===== src/rtl/ctrl_pkg.sv =====
// Shared opcodes, FSM states and control-word layout for the sequenced 9-bit ISA decoder.
// Field widths in ctrl_word_t are the natural instruction slices; the top resizes to its parameters.
package ctrl_pkg;

  localparam logic [2:0] OP_MEM   = 3'b010;
  localparam logic [2:0] OP_SET   = 3'b011;
  localparam logic [2:0] OP_MVIN  = 3'b100;
  localparam logic [2:0] OP_MVOUT = 3'b101;
  localparam logic [2:0] OP_BR    = 3'b110;

  localparam logic [1:0] SUB_PLAIN = 2'b00;
  localparam logic [1:0] SUB_INPL  = 2'b01;
  localparam logic [1:0] SUB_LOAD  = 2'b10;
  localparam logic [1:0] SUB_STORE = 2'b11;

  localparam logic [1:0] BR_NE = 2'b00;
  localparam logic [1:0] BR_EQ = 2'b01;
  localparam logic [1:0] BR_GT = 2'b10;
  localparam logic [1:0] BR_LT = 2'b11;

  localparam logic [8:0] HALT_INSTR = 9'h1FF;

  typedef enum logic [1:0] {
    RUN      = 2'd0,
    MEM_WAIT = 2'd1,
    HALTED   = 2'd2
  } state_t;

  typedef struct packed {
    logic eq;
    logic gt;
    logic lt;
  } flags_t;

  typedef struct packed {
    logic       branch_en;
    logic       mem_read;
    logic       mem_write;
    logic       imm;
    logic       reg_write;
    logic       inplace;
    logic       move;
    logic       halt;
    logic [3:0] reg_sel;
    logic [3:0] move_from;
    logic [5:0] targ_sel;
  } ctrl_word_t;

  function automatic logic branch_taken(input logic [1:0] cond, input flags_t f);
    logic taken;
    case (cond)
      BR_NE:   taken = !f.eq;
      BR_EQ:   taken = f.eq;
      BR_GT:   taken = f.gt;
      default: taken = f.lt;
    endcase
    return taken;
  endfunction

endpackage


===== src/rtl/ctrl_seq_if.sv =====
// Instruction-side handshake plus datapath-side control outputs of ctrl_seq.
// master drives instructions, flags and memory acknowledge; slave is the sequencer.
interface ctrl_seq_if #(
  parameter int TARG_W    = 6,
  parameter int REG_SEL_W = 4
);

  logic                 InstrValid;
  logic [8:0]           Instruction;
  logic                 InstrReady;
  logic                 FlagWe;
  logic                 Eq;
  logic                 Gt;
  logic                 Lt;
  logic                 MemAck;
  logic                 OutValid;
  logic                 BranchEn;
  logic                 MemRead;
  logic                 MemWrite;
  logic                 Imm;
  logic                 RegWrite;
  logic                 Inplace;
  logic                 Move;
  logic [REG_SEL_W-1:0] RegSel;
  logic [REG_SEL_W-1:0] MoveFrom;
  logic [TARG_W-1:0]    TargSel;
  logic                 Halted;
  logic                 MemErr;

  modport master (
    output InstrValid, Instruction, FlagWe, Eq, Gt, Lt, MemAck,
    input  InstrReady, OutValid, BranchEn, MemRead, MemWrite, Imm, RegWrite,
           Inplace, Move, RegSel, MoveFrom, TargSel, Halted, MemErr
  );

  modport slave (
    input  InstrValid, Instruction, FlagWe, Eq, Gt, Lt, MemAck,
    output InstrReady, OutValid, BranchEn, MemRead, MemWrite, Imm, RegWrite,
           Inplace, Move, RegSel, MoveFrom, TargSel, Halted, MemErr
  );

endinterface


===== src/rtl/ctrl_decode.sv =====
// Combinational instruction decoder: instruction word plus effective compare flags to control word.
// Halt is matched on the full word before any opcode decode.
module ctrl_decode
  import ctrl_pkg::*;
(
  input  logic [8:0] instr,
  input  flags_t     flags,
  output ctrl_word_t word
);

  logic [2:0] op;
  logic [1:0] sub;

  assign op  = instr[8:6];
  assign sub = instr[5:4];

  always_comb begin
    word           = '0;
    word.reg_write = 1'b1;
    word.reg_sel   = instr[3:0];
    if (instr == HALT_INSTR) begin
      word.reg_write = 1'b0;
      word.halt      = 1'b1;
    end else begin
      case (op)
        OP_MEM: begin
          case (sub)
            SUB_LOAD:  word.mem_read = 1'b1;
            SUB_STORE: begin
              word.mem_write = 1'b1;
              word.reg_write = 1'b0;
            end
            SUB_INPL:  word.inplace = 1'b1;
            default:   word.reg_write = 1'b1;
          endcase
        end
        OP_SET: begin
          word.imm     = 1'b1;
          word.reg_sel = 4'd0;
        end
        OP_MVIN: begin
          word.move      = 1'b1;
          word.reg_sel   = {3'b000, instr[1]};
          word.move_from = instr[5:2];
        end
        OP_MVOUT: begin
          word.move      = 1'b1;
          word.move_from = {3'b000, instr[5]};
        end
        OP_BR: begin
          // Branches never write the register file, taken or not.
          word.reg_write = 1'b0;
          if (branch_taken(sub, flags)) begin
            word.branch_en = 1'b1;
            word.targ_sel  = instr[5:0];
          end
        end
        default: word.reg_write = 1'b1;
      endcase
    end
  end

endmodule


===== src/rtl/ctrl_seq.sv =====
// Sequenced control decoder: accepts one instruction per RUN cycle, registers its control word with a 1-cycle OutValid,
// stalls load/store until MemAck (timeout -> sticky MemErr/Halted). CTRL_SEQ_PERF_CNT_EN adds retire/branch counters.
module ctrl_seq
  import ctrl_pkg::*;
#(
  parameter int TARG_W      = 6,
  parameter int MEM_TIMEOUT = 16,
  parameter int REG_SEL_W   = 4
) (
  input  logic       Clk,
  input  logic       Reset_n,
  ctrl_seq_if.slave  bus
`ifdef CTRL_SEQ_PERF_CNT_EN
  ,
  output logic [31:0] RetireCnt,
  output logic [31:0] BranchTakenCnt
`endif
);

  localparam int CNT_W = (MEM_TIMEOUT > 2) ? $clog2(MEM_TIMEOUT) : 1;
  localparam logic [CNT_W-1:0] TMO_LAST = CNT_W'(MEM_TIMEOUT - 1);

  state_t               state;
  flags_t               flag_q;
  flags_t               flags_in;
  flags_t               flags_eff;
  ctrl_word_t           word;
  logic [CNT_W-1:0]     tmo_cnt;
  logic                 ready_q;
  logic                 accept;

  logic                 out_vld_q;
  logic                 branch_en_q;
  logic                 imm_q;
  logic                 reg_write_q;
  logic                 inplace_q;
  logic                 move_q;
  logic [REG_SEL_W-1:0] reg_sel_q;
  logic [REG_SEL_W-1:0] move_from_q;
  logic [TARG_W-1:0]    targ_sel_q;
  logic                 mem_read_q;
  logic                 mem_write_q;
  logic                 halted_q;
  logic                 mem_err_q;

  assign flags_in  = '{eq: bus.Eq, gt: bus.Gt, lt: bus.Lt};
  // Branches see this cycle's compare result when the flag write coincides with them.
  assign flags_eff = bus.FlagWe ? flags_in : flag_q;
  assign accept    = bus.InstrValid && ready_q;

  ctrl_decode u_decode (
    .instr (bus.Instruction),
    .flags (flags_eff),
    .word  (word)
  );

  always_ff @(posedge Clk or negedge Reset_n) begin
    if (!Reset_n) begin
      state       <= RUN;
      ready_q     <= 1'b0;
      flag_q      <= '0;
      tmo_cnt     <= '0;
      out_vld_q   <= 1'b0;
      branch_en_q <= 1'b0;
      imm_q       <= 1'b0;
      reg_write_q <= 1'b0;
      inplace_q   <= 1'b0;
      move_q      <= 1'b0;
      reg_sel_q   <= '0;
      move_from_q <= '0;
      targ_sel_q  <= '0;
      mem_read_q  <= 1'b0;
      mem_write_q <= 1'b0;
      halted_q    <= 1'b0;
      mem_err_q   <= 1'b0;
    end else begin
      if (bus.FlagWe) flag_q <= flags_in;

      out_vld_q   <= accept;
      branch_en_q <= accept && word.branch_en;
      imm_q       <= accept && word.imm;
      reg_write_q <= accept && word.reg_write;
      inplace_q   <= accept && word.inplace;
      move_q      <= accept && word.move;
      reg_sel_q   <= accept ? REG_SEL_W'(word.reg_sel) : '0;
      move_from_q <= accept ? REG_SEL_W'(word.move_from) : '0;
      targ_sel_q  <= accept ? word.targ_sel[TARG_W-1:0] : '0;

      case (state)
        RUN: begin
          ready_q <= 1'b1;
          if (accept) begin
            if (word.halt) begin
              state    <= HALTED;
              ready_q  <= 1'b0;
              halted_q <= 1'b1;
            end else if (word.mem_read || word.mem_write) begin
              state       <= MEM_WAIT;
              ready_q     <= 1'b0;
              tmo_cnt     <= '0;
              mem_read_q  <= word.mem_read;
              mem_write_q <= word.mem_write;
            end
          end
        end
        MEM_WAIT: begin
          // An acknowledge on the final wait cycle still completes the access.
          if (bus.MemAck) begin
            state       <= RUN;
            ready_q     <= 1'b1;
            mem_read_q  <= 1'b0;
            mem_write_q <= 1'b0;
          end else if (tmo_cnt == TMO_LAST) begin
            state       <= HALTED;
            halted_q    <= 1'b1;
            mem_err_q   <= 1'b1;
            mem_read_q  <= 1'b0;
            mem_write_q <= 1'b0;
          end else begin
            tmo_cnt <= tmo_cnt + 1'b1;
          end
        end
        HALTED: ready_q <= 1'b0;
        default: begin
          state   <= HALTED;
          ready_q <= 1'b0;
        end
      endcase
    end
  end

  assign bus.InstrReady = ready_q;
  assign bus.OutValid   = out_vld_q;
  assign bus.BranchEn   = branch_en_q;
  assign bus.MemRead    = mem_read_q;
  assign bus.MemWrite   = mem_write_q;
  assign bus.Imm        = imm_q;
  assign bus.RegWrite   = reg_write_q;
  assign bus.Inplace    = inplace_q;
  assign bus.Move       = move_q;
  assign bus.RegSel     = reg_sel_q;
  assign bus.MoveFrom   = move_from_q;
  assign bus.TargSel    = targ_sel_q;
  assign bus.Halted     = halted_q;
  assign bus.MemErr     = mem_err_q;

`ifdef CTRL_SEQ_PERF_CNT_EN
  logic [31:0] retire_cnt;
  logic [31:0] br_taken_cnt;

  always_ff @(posedge Clk or negedge Reset_n) begin
    if (!Reset_n) begin
      retire_cnt   <= '0;
      br_taken_cnt <= '0;
    end else begin
      if (accept && (retire_cnt != 32'hFFFF_FFFF)) retire_cnt <= retire_cnt + 32'd1;
      if (accept && word.branch_en && (br_taken_cnt != 32'hFFFF_FFFF))
        br_taken_cnt <= br_taken_cnt + 32'd1;
    end
  end

  assign RetireCnt      = retire_cnt;
  assign BranchTakenCnt = br_taken_cnt;
`endif

endmodule

===== src/flat_wrapper.sv =====
// flat-port wrapper written by rule: the top's interface ports become plain ports
module ctrl_seq_flat import ctrl_pkg::*;
#(
  parameter int TARG_W      = 6,
  parameter int MEM_TIMEOUT = 16,
  parameter int REG_SEL_W   = 4
)
  (Clk, Reset_n, bus_InstrValid, bus_Instruction, bus_FlagWe, bus_Eq, bus_Gt, bus_Lt, bus_MemAck, bus_InstrReady, bus_OutValid, bus_BranchEn, bus_MemRead, bus_MemWrite, bus_Imm, bus_RegWrite, bus_Inplace, bus_Move, bus_RegSel, bus_MoveFrom, bus_TargSel, bus_Halted, bus_MemErr);
  ctrl_seq_if #(.TARG_W(TARG_W), .REG_SEL_W(REG_SEL_W)) bus_i ();
  input  logic Clk;
  input  logic Reset_n;
  input wire logic [$bits(bus_i.InstrValid)-1:0] bus_InstrValid;
  input wire logic [$bits(bus_i.Instruction)-1:0] bus_Instruction;
  input wire logic [$bits(bus_i.FlagWe)-1:0] bus_FlagWe;
  input wire logic [$bits(bus_i.Eq)-1:0] bus_Eq;
  input wire logic [$bits(bus_i.Gt)-1:0] bus_Gt;
  input wire logic [$bits(bus_i.Lt)-1:0] bus_Lt;
  input wire logic [$bits(bus_i.MemAck)-1:0] bus_MemAck;
  output wire logic [$bits(bus_i.InstrReady)-1:0] bus_InstrReady;
  output wire logic [$bits(bus_i.OutValid)-1:0] bus_OutValid;
  output wire logic [$bits(bus_i.BranchEn)-1:0] bus_BranchEn;
  output wire logic [$bits(bus_i.MemRead)-1:0] bus_MemRead;
  output wire logic [$bits(bus_i.MemWrite)-1:0] bus_MemWrite;
  output wire logic [$bits(bus_i.Imm)-1:0] bus_Imm;
  output wire logic [$bits(bus_i.RegWrite)-1:0] bus_RegWrite;
  output wire logic [$bits(bus_i.Inplace)-1:0] bus_Inplace;
  output wire logic [$bits(bus_i.Move)-1:0] bus_Move;
  output wire logic [$bits(bus_i.RegSel)-1:0] bus_RegSel;
  output wire logic [$bits(bus_i.MoveFrom)-1:0] bus_MoveFrom;
  output wire logic [$bits(bus_i.TargSel)-1:0] bus_TargSel;
  output wire logic [$bits(bus_i.Halted)-1:0] bus_Halted;
  output wire logic [$bits(bus_i.MemErr)-1:0] bus_MemErr;
  assign bus_i.InstrValid = bus_InstrValid;
  assign bus_i.Instruction = bus_Instruction;
  assign bus_i.FlagWe = bus_FlagWe;
  assign bus_i.Eq = bus_Eq;
  assign bus_i.Gt = bus_Gt;
  assign bus_i.Lt = bus_Lt;
  assign bus_i.MemAck = bus_MemAck;
  assign bus_InstrReady = bus_i.InstrReady;
  assign bus_OutValid = bus_i.OutValid;
  assign bus_BranchEn = bus_i.BranchEn;
  assign bus_MemRead = bus_i.MemRead;
  assign bus_MemWrite = bus_i.MemWrite;
  assign bus_Imm = bus_i.Imm;
  assign bus_RegWrite = bus_i.RegWrite;
  assign bus_Inplace = bus_i.Inplace;
  assign bus_Move = bus_i.Move;
  assign bus_RegSel = bus_i.RegSel;
  assign bus_MoveFrom = bus_i.MoveFrom;
  assign bus_TargSel = bus_i.TargSel;
  assign bus_Halted = bus_i.Halted;
  assign bus_MemErr = bus_i.MemErr;
  ctrl_seq #(.TARG_W(TARG_W), .MEM_TIMEOUT(MEM_TIMEOUT), .REG_SEL_W(REG_SEL_W)) u_core (.Clk(Clk), .Reset_n(Reset_n), .bus(bus_i));
endmodule

===== config.mk =====
export PLATFORM = ihp-sg13g2
export DESIGN_NAME = ctrl_seq_flat
export DESIGN_NICKNAME = d
export VERILOG_FILES = /design/src/rtl/ctrl_pkg.sv /design/src/rtl/ctrl_seq_if.sv /design/src/rtl/ctrl_decode.sv /design/src/rtl/ctrl_seq.sv /design/src/flat_wrapper.sv
export SDC_FILE = /design/constraint.sdc
export NUM_CORES = 1
export LEC_CHECK = 0
export ABC_AREA = 0
export BUFFER_PORTS_ARGS = -buffer_cell sg13g2_buf_2
export CORE_MARGIN = 18
export CORE_UTILIZATION = 45
export DETAILED_ROUTE_END_ITERATION = 8
export GPL_ROUTABILITY_DRIVEN = 0
export HOLD_SLACK_MARGIN = 0.1
export PLACE_DENSITY = 0.7
export SETUP_SLACK_MARGIN = 0.4
export SLEW_MARGIN = 20
export SYNTH_ARGS = -nofsm -noshare
export SYNTH_HDL_FRONTEND = slang
export SYNTH_HIERARCHICAL = 1
export SYNTH_SLANG_ARGS = --single-unit

===== constraint.sdc =====
create_clock -name Clk -period 3 [get_ports Clk]
set_input_delay 0.6 -clock Clk [delete_from_list [all_inputs] [get_ports Clk]]
set_output_delay 0.6 -clock Clk [all_outputs]
set_load 0.05 [all_outputs]

; After elaboration in Yosys (flattened, before gate mapping)
; Index checks and enable logic that the tools add are counted.
[word_totals]
regBits = 34
input_bits = 17
[classes]
eq_ne = 22
mux = 59
n_addsub = 1
n_reduce_logical = 17
bitwise_logic = 2
[ops]
columns = operator, n
row1 = $mux W4, 8
row2 = $mux W1, 29
row3 = $pmux W4 S2, 3
row4 = $mux W6, 3
row5 = $mux W14, 1
row6 = $mux W2, 7
row7 = $ne A2 B2 Y1 const B, 5
row8 = $pmux W1 S2, 5
row9 = $reduce_and A5 Y1, 2
row10 = $eq A3 B3 Y1 const B, 3
row11 = $eq A9 B9 Y1 const B, 1
row12 = $eq A2 B2 Y1 const B, 3
row13 = $eq A3 B2 Y1 const B, 2
row14 = $logic_and A1 B1 Y1, 6
row15 = $ne A2 B1 Y1 const B, 3
row16 = $ne A3 B2 Y1 const B, 2
row17 = $pmux W2 S3, 1
row18 = $reduce_and A6 Y1, 1
row19 = $add A4 B1 Y4 const B, 1
row20 = $eq A2 B1 Y1 const B, 2
row21 = $eq A4 B4 Y1 const B, 1
row22 = $logic_not A2 Y1, 2
row23 = $reduce_and A4 Y1, 1
row24 = $mux W3, 1
row25 = other kinds (7), 8

; Logic depth before layout (Yosys ltp)
; Gate-level depths: netlist of the first run.
[logic_depth]
ltp_word = 13
mapped_depth = 8
depth_no_buf = 7

; By module
; The synthesis of the first run kept the hierarchy.
[modules_own_cells]
columns = module, seq_area_each_um2, instances, cells_per_inst, area_each_um2
row1 = ctrl_seq, 1665.6, 1, 111, 2438.4
row2 = ctrl_decode, 0.0, 1, 55, 484.4

; Least setup slack after synthesis of the first run
; Ideal clock, no wire load.
[synth_path]
kind = input -> register
startpoint = input port bus_Instruction[6]
endpoint = register u_core.mem_read_q (netlist: u_core/bus.MemRead)
setup_slack_ns = 1.473
setup_time_ns = 0.129
stages = 6
arrival_time_ns = 1.398
required_time_ns = 2.871
cell_sequence = buf_4 > inv_4 > nor4_1 > or3_1 > a22oi_1 > o21ai_1
[synth_rtl]
columns = item, line
row1 = from (decl), flat_wrapper.sv:13  ; input wire logic [$bits(bus_i.Instruction)-1:0] bus_Instruction;
row2 = to (signal assigned), ctrl_seq.sv:101  ; mem_read_q <= word.mem_read;
row3 = to (decl), ctrl_seq.sv:41  ; logic mem_read_q;

==> metrics.yaml, run 1 <==
core-area_um2: 6360
post_drt_wl_per_cell_um: 23.1
die_x_um: 117
seqPwrFrac_pct: 67.5
fillers: 363
cp.depth: 6
tightestPinTransition_ns: 0.412
power_density_nw_per_um2: 275
clk_pin_slew_ns: 0.04
layout_commonest_cell: "buf_2"
critical_path_required_ns: 3.10
setup_viol: 0
drv_fanout: 0
p_leak_nw: 199
die-area_um2: 13600
r2r_cells: 5
crit_end: "u_core/bus.MemWrite$_DFFE_PN0P_"
antenna_cells: 0
drive_gt1_share_pct: 24.7
grt-ovfl-total: 0
drv_cap: 0
metal2_usage_pct: 15.2
synth_cells: 166
tritoncts: "built"
cts_resized: 0
clock_skew_ns: 0.00451
crit_type: "primary input to register"
finalNonFillerCells: 227
hold_path_class: "register to register"
period_needed_ns: 1.56
rows: 21
vias: 1304
cp.arrival_ns: 1.66
status: "finished clean"
power_frac_comb_pct: 9.0
port_buffers: 41
end_kind: "register"
syn_to_final_growth_pct: 17.9
finalHoldViolations: 0
taps: 0
crit_path_top_delay_cell: "nor4_1"
drc_errors: 0
vias_per_cell: 5.74
clockBufferDepth: 2
crit_start: "bus_Instruction[3]"
crit_fanout: 5
cts_hold_buf: 0
power.internal_mw: 0.778
avgSynthCellArea_um2: 17.6
drv_slew: 0
cts.sinks: 34
grt_pass1_wl_mm: 8.51
ys_seq_area_share_pct: 57.0
io_pins: 42
startpoint_type: "primary input"
regToRegSetupSlack_ns: 1.94
grt_max_degree: 9
regToRegStartpoint: "u_core/flag_q[2]$_DFF_PN0_"
initial_utilization_pct: 45.9
clockPowerShare_pct: 23.5
firstDrtPassIters: 4
die-height_um: 117
critPathBufInv: 1
htreeDepth: 3
ant_nets: 0
numCtsBuffers: 9
use_metal4_pct: 0
dp_cells: 212
fin_nets: 240
top_usage_layer: "Metal2"
rsz0062_at_grt: "no"
clk_latency_ns: 0.23
p_sw_mw: 0.168
slew_headroom_pct: 83.6
cts_root_buffer: "buf_4"
clock.fmax_ghz: 0.643
ys_types: 28
final_cell_mix: "buf_2, dfrbpq_1, and2_1"
grt_util_all_layers_pct: 5.71
grt_pass1_vias: 1361
yosysWarningCount: 5
p_sw_share_pct: 17.8
hpwl_mm: 4.13
wl_mm: 5.24
grtUsagemetal3_pct: 8.52
synth-seq-cells: 34
cpPeakStageDelay_ns: 0.39
tns_ns: 0
cp_top_family: "simple AND/OR/NAND/NOR gates"
cp_cell_sequence: "buf_2 -> nand4_1 -> nor4_1 -> or3_1 -> a22oi_1 -> o21ai_1"
peakVddDrop_mv: 1.52
drtIter0Drc: 80
r2r_end: "u_core/bus.TargSel[3]$_DFF_PN0_"
cts_setup_buffers: 0
period_share_pct: 51.9
antenna_found_initial: 0
syn_nets: 183
synth_area_um2: 2920
[power groups by stage]
stage	logic, mW	clock network (mW)	registers, mW
3_5_place_dp	0.0854	0	0.646
6_report	0.0848	0.223	0.639
3_3_place_gp	0.0845	0	0.646
4_1_cts	0.0857	0.229	0.639
5_1_grt	0.0931	0.248	0.640
2_1_floorplan	0.0367	0	0.663
[per-layer routing]
layer	up-vias	routed length (um)	share of wire, %
Metal5	-	0	0
Metal4	0	39	0.74
Metal3	11	2260	43
Metal2	589	2940	56
Metal1	704	-	-
[through the flow]
step | setup slack (ns) | utilization, % | cell area (um2) | hold WS (ns) | power (mW)
2_1_floorplan | 1.47 | - | 2920 | 0.303 | 0.699
3_3_place_gp | 1.26 | 51.6 | 3280 | 0.274 | 0.731
3_5_place_dp | 1.23 | 51.6 | 3280 | 0.276 | 0.732
4_1_cts | 1.47 | 54.2 | 3450 | 0.289 | 0.954
5_1_grt | 1.33 | 54.2 | 3450 | 0.304 | 0.982
6_report | 1.44 | 54.2 | 3450 | 0.288 | 0.947
[cell families after synthesis]
logic type	count (synthesis)	share of synthesized area, %
DFF	34	57.0
and+or+nand+nor	80	25.1
AOI/OAI and AO/OA	26	8.75
muxes	5	3.10
buffers and inverters	21	6.02
[registers in the layout (all words and copies together), names as in the netlist, 2 cells and up]
signal and count:
u_core/tmo_cnt 4, u_core/bus.MoveFrom 4, u_core/bus.RegSel 4, u_core/state 2
u_core/bus.TargSel 6, u_core/flag_q 3
[how the worst min path moves through the flow]
| stage | slack [ns] | end | cells past startpoint | start |
|---|---|---|---|---|
| 6_report | 0.29 | u_core/bus.MemErr$_DFFE_PN0P_ | 1 | u_core/bus.MemErr$_DFFE_PN0P_ |
| 5_1_grt | 0.30 | u_core/bus.MemErr$_DFFE_PN0P_ | 1 | u_core/bus.MemErr$_DFFE_PN0P_ |
| 4_1_cts | 0.29 | u_core/bus.Halted$_DFFE_PN0P_ | 2 | u_core/bus.Halted$_DFFE_PN0P_ |
| 3_5_place_dp | 0.28 | u_core/bus.Halted$_DFFE_PN0P_ | 2 | u_core/bus.Halted$_DFFE_PN0P_ |
| 3_3_place_gp | 0.27 | u_core/bus.MemErr$_DFFE_PN0P_ | 1 | u_core/bus.MemErr$_DFFE_PN0P_ |
| 2_1_floorplan | 0.30 | u_core/tmo_cnt[3]$_DFFE_PN0P_ | 2 | u_core/tmo_cnt[3]$_DFFE_PN0P_ |
[area by class of cell]
type / count / area [um2] / share of cell area, %
flip-flops and latches: 34 / 1670 / 48.3
multi-input cells: 111 / 1080 / 31.4
repair buffers: 51 / 445 / 12.9
clock buffers: 9 / 131 / 3.79
inverters: 16 / 92.5 / 2.68
clock inverters: 6 / 32.7 / 0.947
[Yosys cell counts, drive strengths merged]
| cell type | count | share of area, % |
|---|---|---|
| o21ai | 8 | 2.5 |
| mux2 | 5 | 3.1 |
| inv | 16 | 3.2 |
| and2 | 24 | 7.4 |
| a221oi | 2 | 0.99 |
| or4 | 1 | 0.56 |
| or3 | 1 | 0.43 |
| nor2 | 8 | 2.1 |
| or2 | 2 | 0.68 |
| nand4 | 6 | 2.2 |
| a22oi | 5 | 1.9 |
| nor3 | 10 | 3.1 |
| nand3 | 3 | 0.93 |
| nor2b | 5 | 1.6 |
| nand2 | 12 | 3.1 |
| a21oi | 11 | 3.4 |
| nand2b | 6 | 1.9 |
| dfrbpq | 34 | 57 |
| nor4 | 2 | 1.1 |
| buf | 5 | 2.9 |
Note: power is estimated with default switching activity, not from simulation.
==> run 2, diff against run 1 <==
--- a/config.mk
+++ b/config.mk
@@ -12,7 +12,7 @@
 export DETAILED_ROUTE_END_ITERATION = 8
 export GPL_ROUTABILITY_DRIVEN = 0
 export HOLD_SLACK_MARGIN = 0.1
-export PLACE_DENSITY = 0.7
+export PLACE_DENSITY = 0.73
 export SETUP_SLACK_MARGIN = 0.4
 export SLEW_MARGIN = 20
 export SYNTH_ARGS = -nofsm -noshare
==> constraint.sdc (replaced) <==
create_clock -name Clk -period 1.41 [get_ports Clk]
set_input_delay 0.282 -clock Clk [delete_from_list [all_inputs] [get_ports Clk]]
set_output_delay 0.282 -clock Clk [all_outputs]
set_load 0.05 [all_outputs]
==> metrics.yaml, run 2 (same netlist as run 1, synthesis figures left out) <==
port_buffers: 41
setup_viol: 0
period_share_pct: 69.7
r2r_end: "u_core/bus.Halted$_DFFE_PN0P_"
grt_pass1_wl_mm: 8.45
cts_hold_buf: 0
regToRegStartpoint: "u_core/tmo_cnt[0]$_DFFE_PN0P_"
cpPeakStageDelay_ns: 0.21
tightestPinTransition_ns: 0.248
drv_cap: 0
initial_utilization_pct: 45.9
slew_headroom_pct: 90.1
drtIter0Drc: 96
power_density_nw_per_um2: 545
clk_latency_ns: 0.22
hold_path_class: "primary input to asynchronous set/reset pin"
rows: 21
die_x_um: 117
clock.fmax_ghz: 1.02
finalNonFillerCells: 241
grt_pass1_vias: 1384
io_pins: 42
tritoncts: "built"
clk_pin_slew_ns: 0.04
startpoint_type: "primary input"
drv_fanout: 0
cp_cell_sequence: "buf_16 -> nand4_1 -> nor4_2 -> buf_2 -> nor4_2 -> a221oi_1"
largest_reg_flops: 6
cts_root_buffer: "buf_4"
drv_slew: 0
status: "finished clean"
antenna_cells: 0
numCtsBuffers: 9
drc_errors: 0
drive_gt1_share_pct: 27.8
regToRegSetupSlack_ns: 0.51
fin_nets: 254
post_drt_wl_per_cell_um: 23.1
antenna_found_initial: 0
final_cell_mix: "buf_2, dfrbpq_1, and2_1"
grt_max_degree: 9
htreeDepth: 3
grt_util_all_layers_pct: 5.61
ant_nets: 0
p_leak_nw: 184
finalPower_mw: 2.05
die-area_um2: 13600
crit_type: "primary input to register"
grt-ovfl-total: 0
taps: 0
hold_slack_ns: 0.279
die-height_um: 117
vias_per_cell: 5.76
clock_skew_ns: 0.00309
firstDrtPassIters: 4
finalHoldViolations: 0
cp_top_family: "simple AND/OR/NAND/NOR gates"
layout_commonest_cell: "buf_2"
critPathBufInv: 2
wl_mm: 5.58
dp_cells: 214
rsz0062_at_grt: "yes"
peakVddDrop_mv: 6.02
end_kind: "register"
core-area_um2: 6360
fin_util_pct: 59.2
cp_common_cell: "nor4_2"
hpwl_mm: 4.04
crit_path_top_delay_cell: "nor4_2"
period_needed_ns: 0.983
vias: 1388
tns_ns: 0
fillers: 349
syn_to_final_growth_pct: 28.9
clockBufferDepth: 2
r2r_cells: 4
crit_fanout: 4
critical_path_required_ns: 1.49
cts.sinks: 34
cp.arrival_ns: 1.06
-- run 2: cell count changes in the layout (fill, tap and decap cells not counted), moves of 2 or more --
cell     change
buf_1       +11
buf_2        -6
buf_4        +4
buf_16       +3
buf_8        +2
nand2_1      -2
nand2_2      +2
nor3_1       -2
nor3_2       +2
-- run 2: per-stage QoR --
step | cell area, um2 | worst slack (ns)
floorplan | 3000 | 0.299
global placement | 3340 | 0.103
detailed placement | 3340 | 0.0961
CTS | 3610 | 0.393
global route | 3770 | 0.353
finish | 3770 | 0.427
-- run 2: layout make-up --
type / instances / area (um2) / area share, %
flip-flops and latches: 34 / 1670 / 44.2
multi-input cells: 111 / 1130 / 29.9
repair buffers: 65 / 711 / 18.9
clock buffers: 9 / 131 / 3.47
inverters: 16 / 99.8 / 2.65
clock inverters: 6 / 32.7 / 0.867
-- run 2: worst max path at each step --
stage	start	end	cells past startpoint
2_1_floorplan	bus_Instruction[8]	u_core/state[0]$_DFFE_PN0P_	6
3_3_place_gp	bus_Instruction[8]	u_core/state[0]$_DFFE_PN0P_	7
3_5_place_dp	bus_Instruction[8]	u_core/tmo_cnt[1]$_DFFE_PN0P_	7
4_1_cts	bus_Instruction[2]	u_core/tmo_cnt[2]$_DFFE_PN0P_	6
5_1_grt	bus_Instruction[2]	u_core/tmo_cnt[2]$_DFFE_PN0P_	6
6_report	bus_Instruction[2]	u_core/tmo_cnt[2]$_DFFE_PN0P_	6
-- run 2: power breakdown --
| part | internal [mW] | switching [mW] |
|---|---|---|
| Clock | 0.246 | 0.231 |
| Sequential | 1.34 | 0.0160 |
| Combinational | 0.0905 | 0.123 |
-- run 2: routing by layer --
metal   vias up  GRT usage, %  wire, um
Metal1      735             -         -
Metal4        0             0        58
Metal5        -             0         0
Metal2      632          14.7      3120
Metal3       21          8.55      2400
-- run 2: what timing repair did --
action,in CTS,in global routing
pin swaps,7,11
setup buffers,5,7
resized for setup,4,11
setup endpoints to repair,7,15
==> run 3, diff against run 2 <==
--- a/config.mk
+++ b/config.mk
@@ -5,7 +5,7 @@
 export SDC_FILE = /design/constraint.sdc
 export NUM_CORES = 1
 export LEC_CHECK = 0
-export ABC_AREA = 0
+export ABC_AREA = 1
 export BUFFER_PORTS_ARGS = -buffer_cell sg13g2_buf_2
 export CORE_MARGIN = 18
 export CORE_UTILIZATION = 45
==> constraint.sdc (replaced) <==
create_clock -name Clk -period 0.9 [get_ports Clk]
set_input_delay 0.18 -clock Clk [delete_from_list [all_inputs] [get_ports Clk]]
set_output_delay 0.18 -clock Clk [all_outputs]
set_load 0.05 [all_outputs]
==> metrics.yaml, run 3 <==
synth_comb_area_leader: "simple AND/OR/NAND/NOR gates"
fillers: 228
stdcell_area_um2: 4920
dp_cells: 256
yosysMostFrequentCell: "dfrbpq_1"
grt_pass1_wl_mm: 10.4
peakVddDrop_mv: 10.4
synth-seq-cells: 34
firstDrtPassIters: 4
r2r_cells: 10
tritoncts: "built"
r2r_end: "u_core/bus.TargSel[1]$_DFF_PN0_"
clock.fmax_ghz: 0.955
synth.top_cell.area_share_pct: 57.3
die-height_um: 116
netlist_top_cells_count: "dfrbpq_1, nand2_1, nor2b_1"
ys_types: 21
die-area_um2: 13500
synth_compound_area_share_pct: 2.68
ant_nets: 0
clock_skew_ns: 0.00832
wl_metal2_mm: 4.50
drv_slew: 0
power_density_nw_per_um2: 888
ys_seq_area_share_pct: 57.3
rsz0062_at_grt: "yes"
vias: 1707
grt-ovfl-total: 0
port_buffers: 41
synth_area_um2: 2910
io_pins: 42
syn_to_final_growth_pct: 69.3
synth_xor_xnor_area_share_pct: 0
die_x_um: 116
drv_cap: 0
preCtsSetupSlack_ns: -0.234
holdPathStages: 3
synth_area_leader_cell: "dfrbpq_1"
slew_headroom_pct: 93.7
hpwl_mm: 3.96
drtIter0Drc: 91
cts_root_buffer: "buf_4"
crit_type: "register to register"
numCtsBuffers: 9
final_cell_mix: "buf_1, buf_8, nand2_2"
clk_latency_ns: 0.23
post_drt_wl_per_cell_um: 25.5
hold_path_class: "primary input to register"
cts.sinks: 34
yosysWarningCount: 5
period_share_pct: 116
rows: 21
antenna_cells: 0
clockBufferDepth: 2
setup_viol: 9
drv_fanout: 0
cp.arrival_ns: 1.16
synth_cells: 179
wl_mm: 7.78
postPlaceCellArea_um2: 3640
drc_errors: 0
avgSynthCellArea_um2: 16.2
syn_nets: 196
grt_pass1_vias: 1549
period_needed_ns: 1.05
synthMuxAreaShare_pct: 1.87
grt_max_degree: 9
regToRegStartpoint: "u_core/flag_q[0]$_DFF_PN0_"
grt_util_all_layers_pct: 6.98
layout_commonest_cell: "buf_1"
core-area_um2: 6330
fin_nets: 318
drive_gt1_share_pct: 47.2
p_leak_nw: 148
largest_reg_flops: 6
tightestPinTransition_ns: 0.157
dr.max_layer_used: "Metal5"
synth-simple-area-share_pct: 33.4
end_kind: "register"
worstHoldEndpoint: "u_core/bus.Imm$_DFF_PN0_"
wl_metal3_mm: 2.77
netlist_top_cells_area: "dfrbpq_1, nor2b_1, nand2_1"
crit_fanout: 7
tns_ns: -0.885
finalHoldViolations: 0
htreeDepth: 3
startpoint_type: "register"
clk_pin_slew_ns: 0.05
status: "finished with violations"
finalPower_mw: 4.37
taps: 0
regToRegSetupSlack_ns: -0.15
antenna_found_initial: 0
hold_path_startpoint: "bus_Instruction[8]"
violations: "negative setup slack"
vias_per_cell: 5.60
initial_utilization_pct: 46.0
synth_flop_cell: "dfrbpq_1"
metal4_length_um: 498
critical_path_required_ns: 1.01
fin_ws_ns: -0.147
finalNonFillerCells: 305
-- run 3: changes by cell type in the layout (fill, tap and decap cells not counted), sizes merged, moves of 6 or more --
| cell | previous run | this run |
|---|---|---|
| nor2b | 5 | 27 |
| o21ai | 8 | 2 |
| nand2 | 12 | 39 |
| nor3 | 10 | 4 |
| and2 | 24 | 1 |
| nor2 | 8 | 24 |
| a21oi | 11 | 3 |
| nand4 | 6 | 0 |
| buf | 74 | 122 |
| nand3 | 3 | 14 |
-- run 3: worst max path at each step --
stage                               startpoint                               to  slack, ns
floorplan                   bus_Instruction[8]    u_core/tmo_cnt[1]$_DFFE_PN0P_      -0.03
global placement            bus_Instruction[8]    u_core/tmo_cnt[3]$_DFFE_PN0P_      -0.19
detailed placement          bus_Instruction[8]    u_core/tmo_cnt[1]$_DFFE_PN0P_      -0.23
CTS                 u_core/flag_q[0]$_DFF_PN0_  u_core/bus.TargSel[0]$_DFF_PN0_      -0.05
global route        u_core/flag_q[0]$_DFF_PN0_  u_core/bus.TargSel[1]$_DFF_PN0_      -0.20
finish              u_core/flag_q[0]$_DFF_PN0_  u_core/bus.TargSel[1]$_DFF_PN0_      -0.15
-- run 3: routing by layer --
metal   global-route usage, %  vias up
Metal1                      -      839
Metal3                   9.52       67
Metal4                      0        2
Metal2                   19.8      799
Metal5                      0        -
-- run 3: timing repair --
item                                    in CTS  in global routing
hold buffers                                 0                  0
pin swaps                                    9                 14
endpoints found under the setup margin      56                 57
setup buffers                               16                 18
resized for setup                           87                 45
-- run 3: cells by family after synthesis --
logic type             Yosys count
and+or+nand+nor                113
AOI/OAI and AO/OA                8
DFF                             34
muxes                            3
buffers and inverters           21
-- run 3: cell type report --
class                   count  area (um2)  share of cell area, %
clock inverters             6        32.7                  0.663
multi-input cells         124        1220                   24.8
clock buffers               9         131                   2.65
repair buffers            113        1690                   34.2
inverters                  19         152                   3.10
flip-flops and latches     34        1700                   34.5
-- run 3: metrics by stage --
step | utilization [%] | hold slack [ns]
final | 77.9 | 0.146
after global placement | 57.6 | 0.275
after global routing | 77.9 | 0.126
after floorplan | - | 0.277
after CTS | 72.1 | 0.135
after detailed placement | 57.6 | 0.277
-- run 3: where the power goes --
| group | switching, mW | internal [mW] | total, mW |
|---|---|---|---|
| Clock | 0.398 | 0.387 | 0.785 |
| Combinational | 0.578 | 0.710 | 1.29 |
| Sequential | 0.0619 | 2.24 | 2.30 |
| Total | 1.04 | 3.33 | 4.37 |
-- run 3: critical path: stages (launching register included) --
cell	delay (ns)
dfrbpq_1	0.18
mux2_1	0.12
inv_2	0.04
nand2_2	0.03
nand2_2	0.05
nand2_2	0.03
nand2_2	0.05
nand2_2	0.04
nand2_2	0.14
nor2b_1	0.13
nor2b_2	0.13
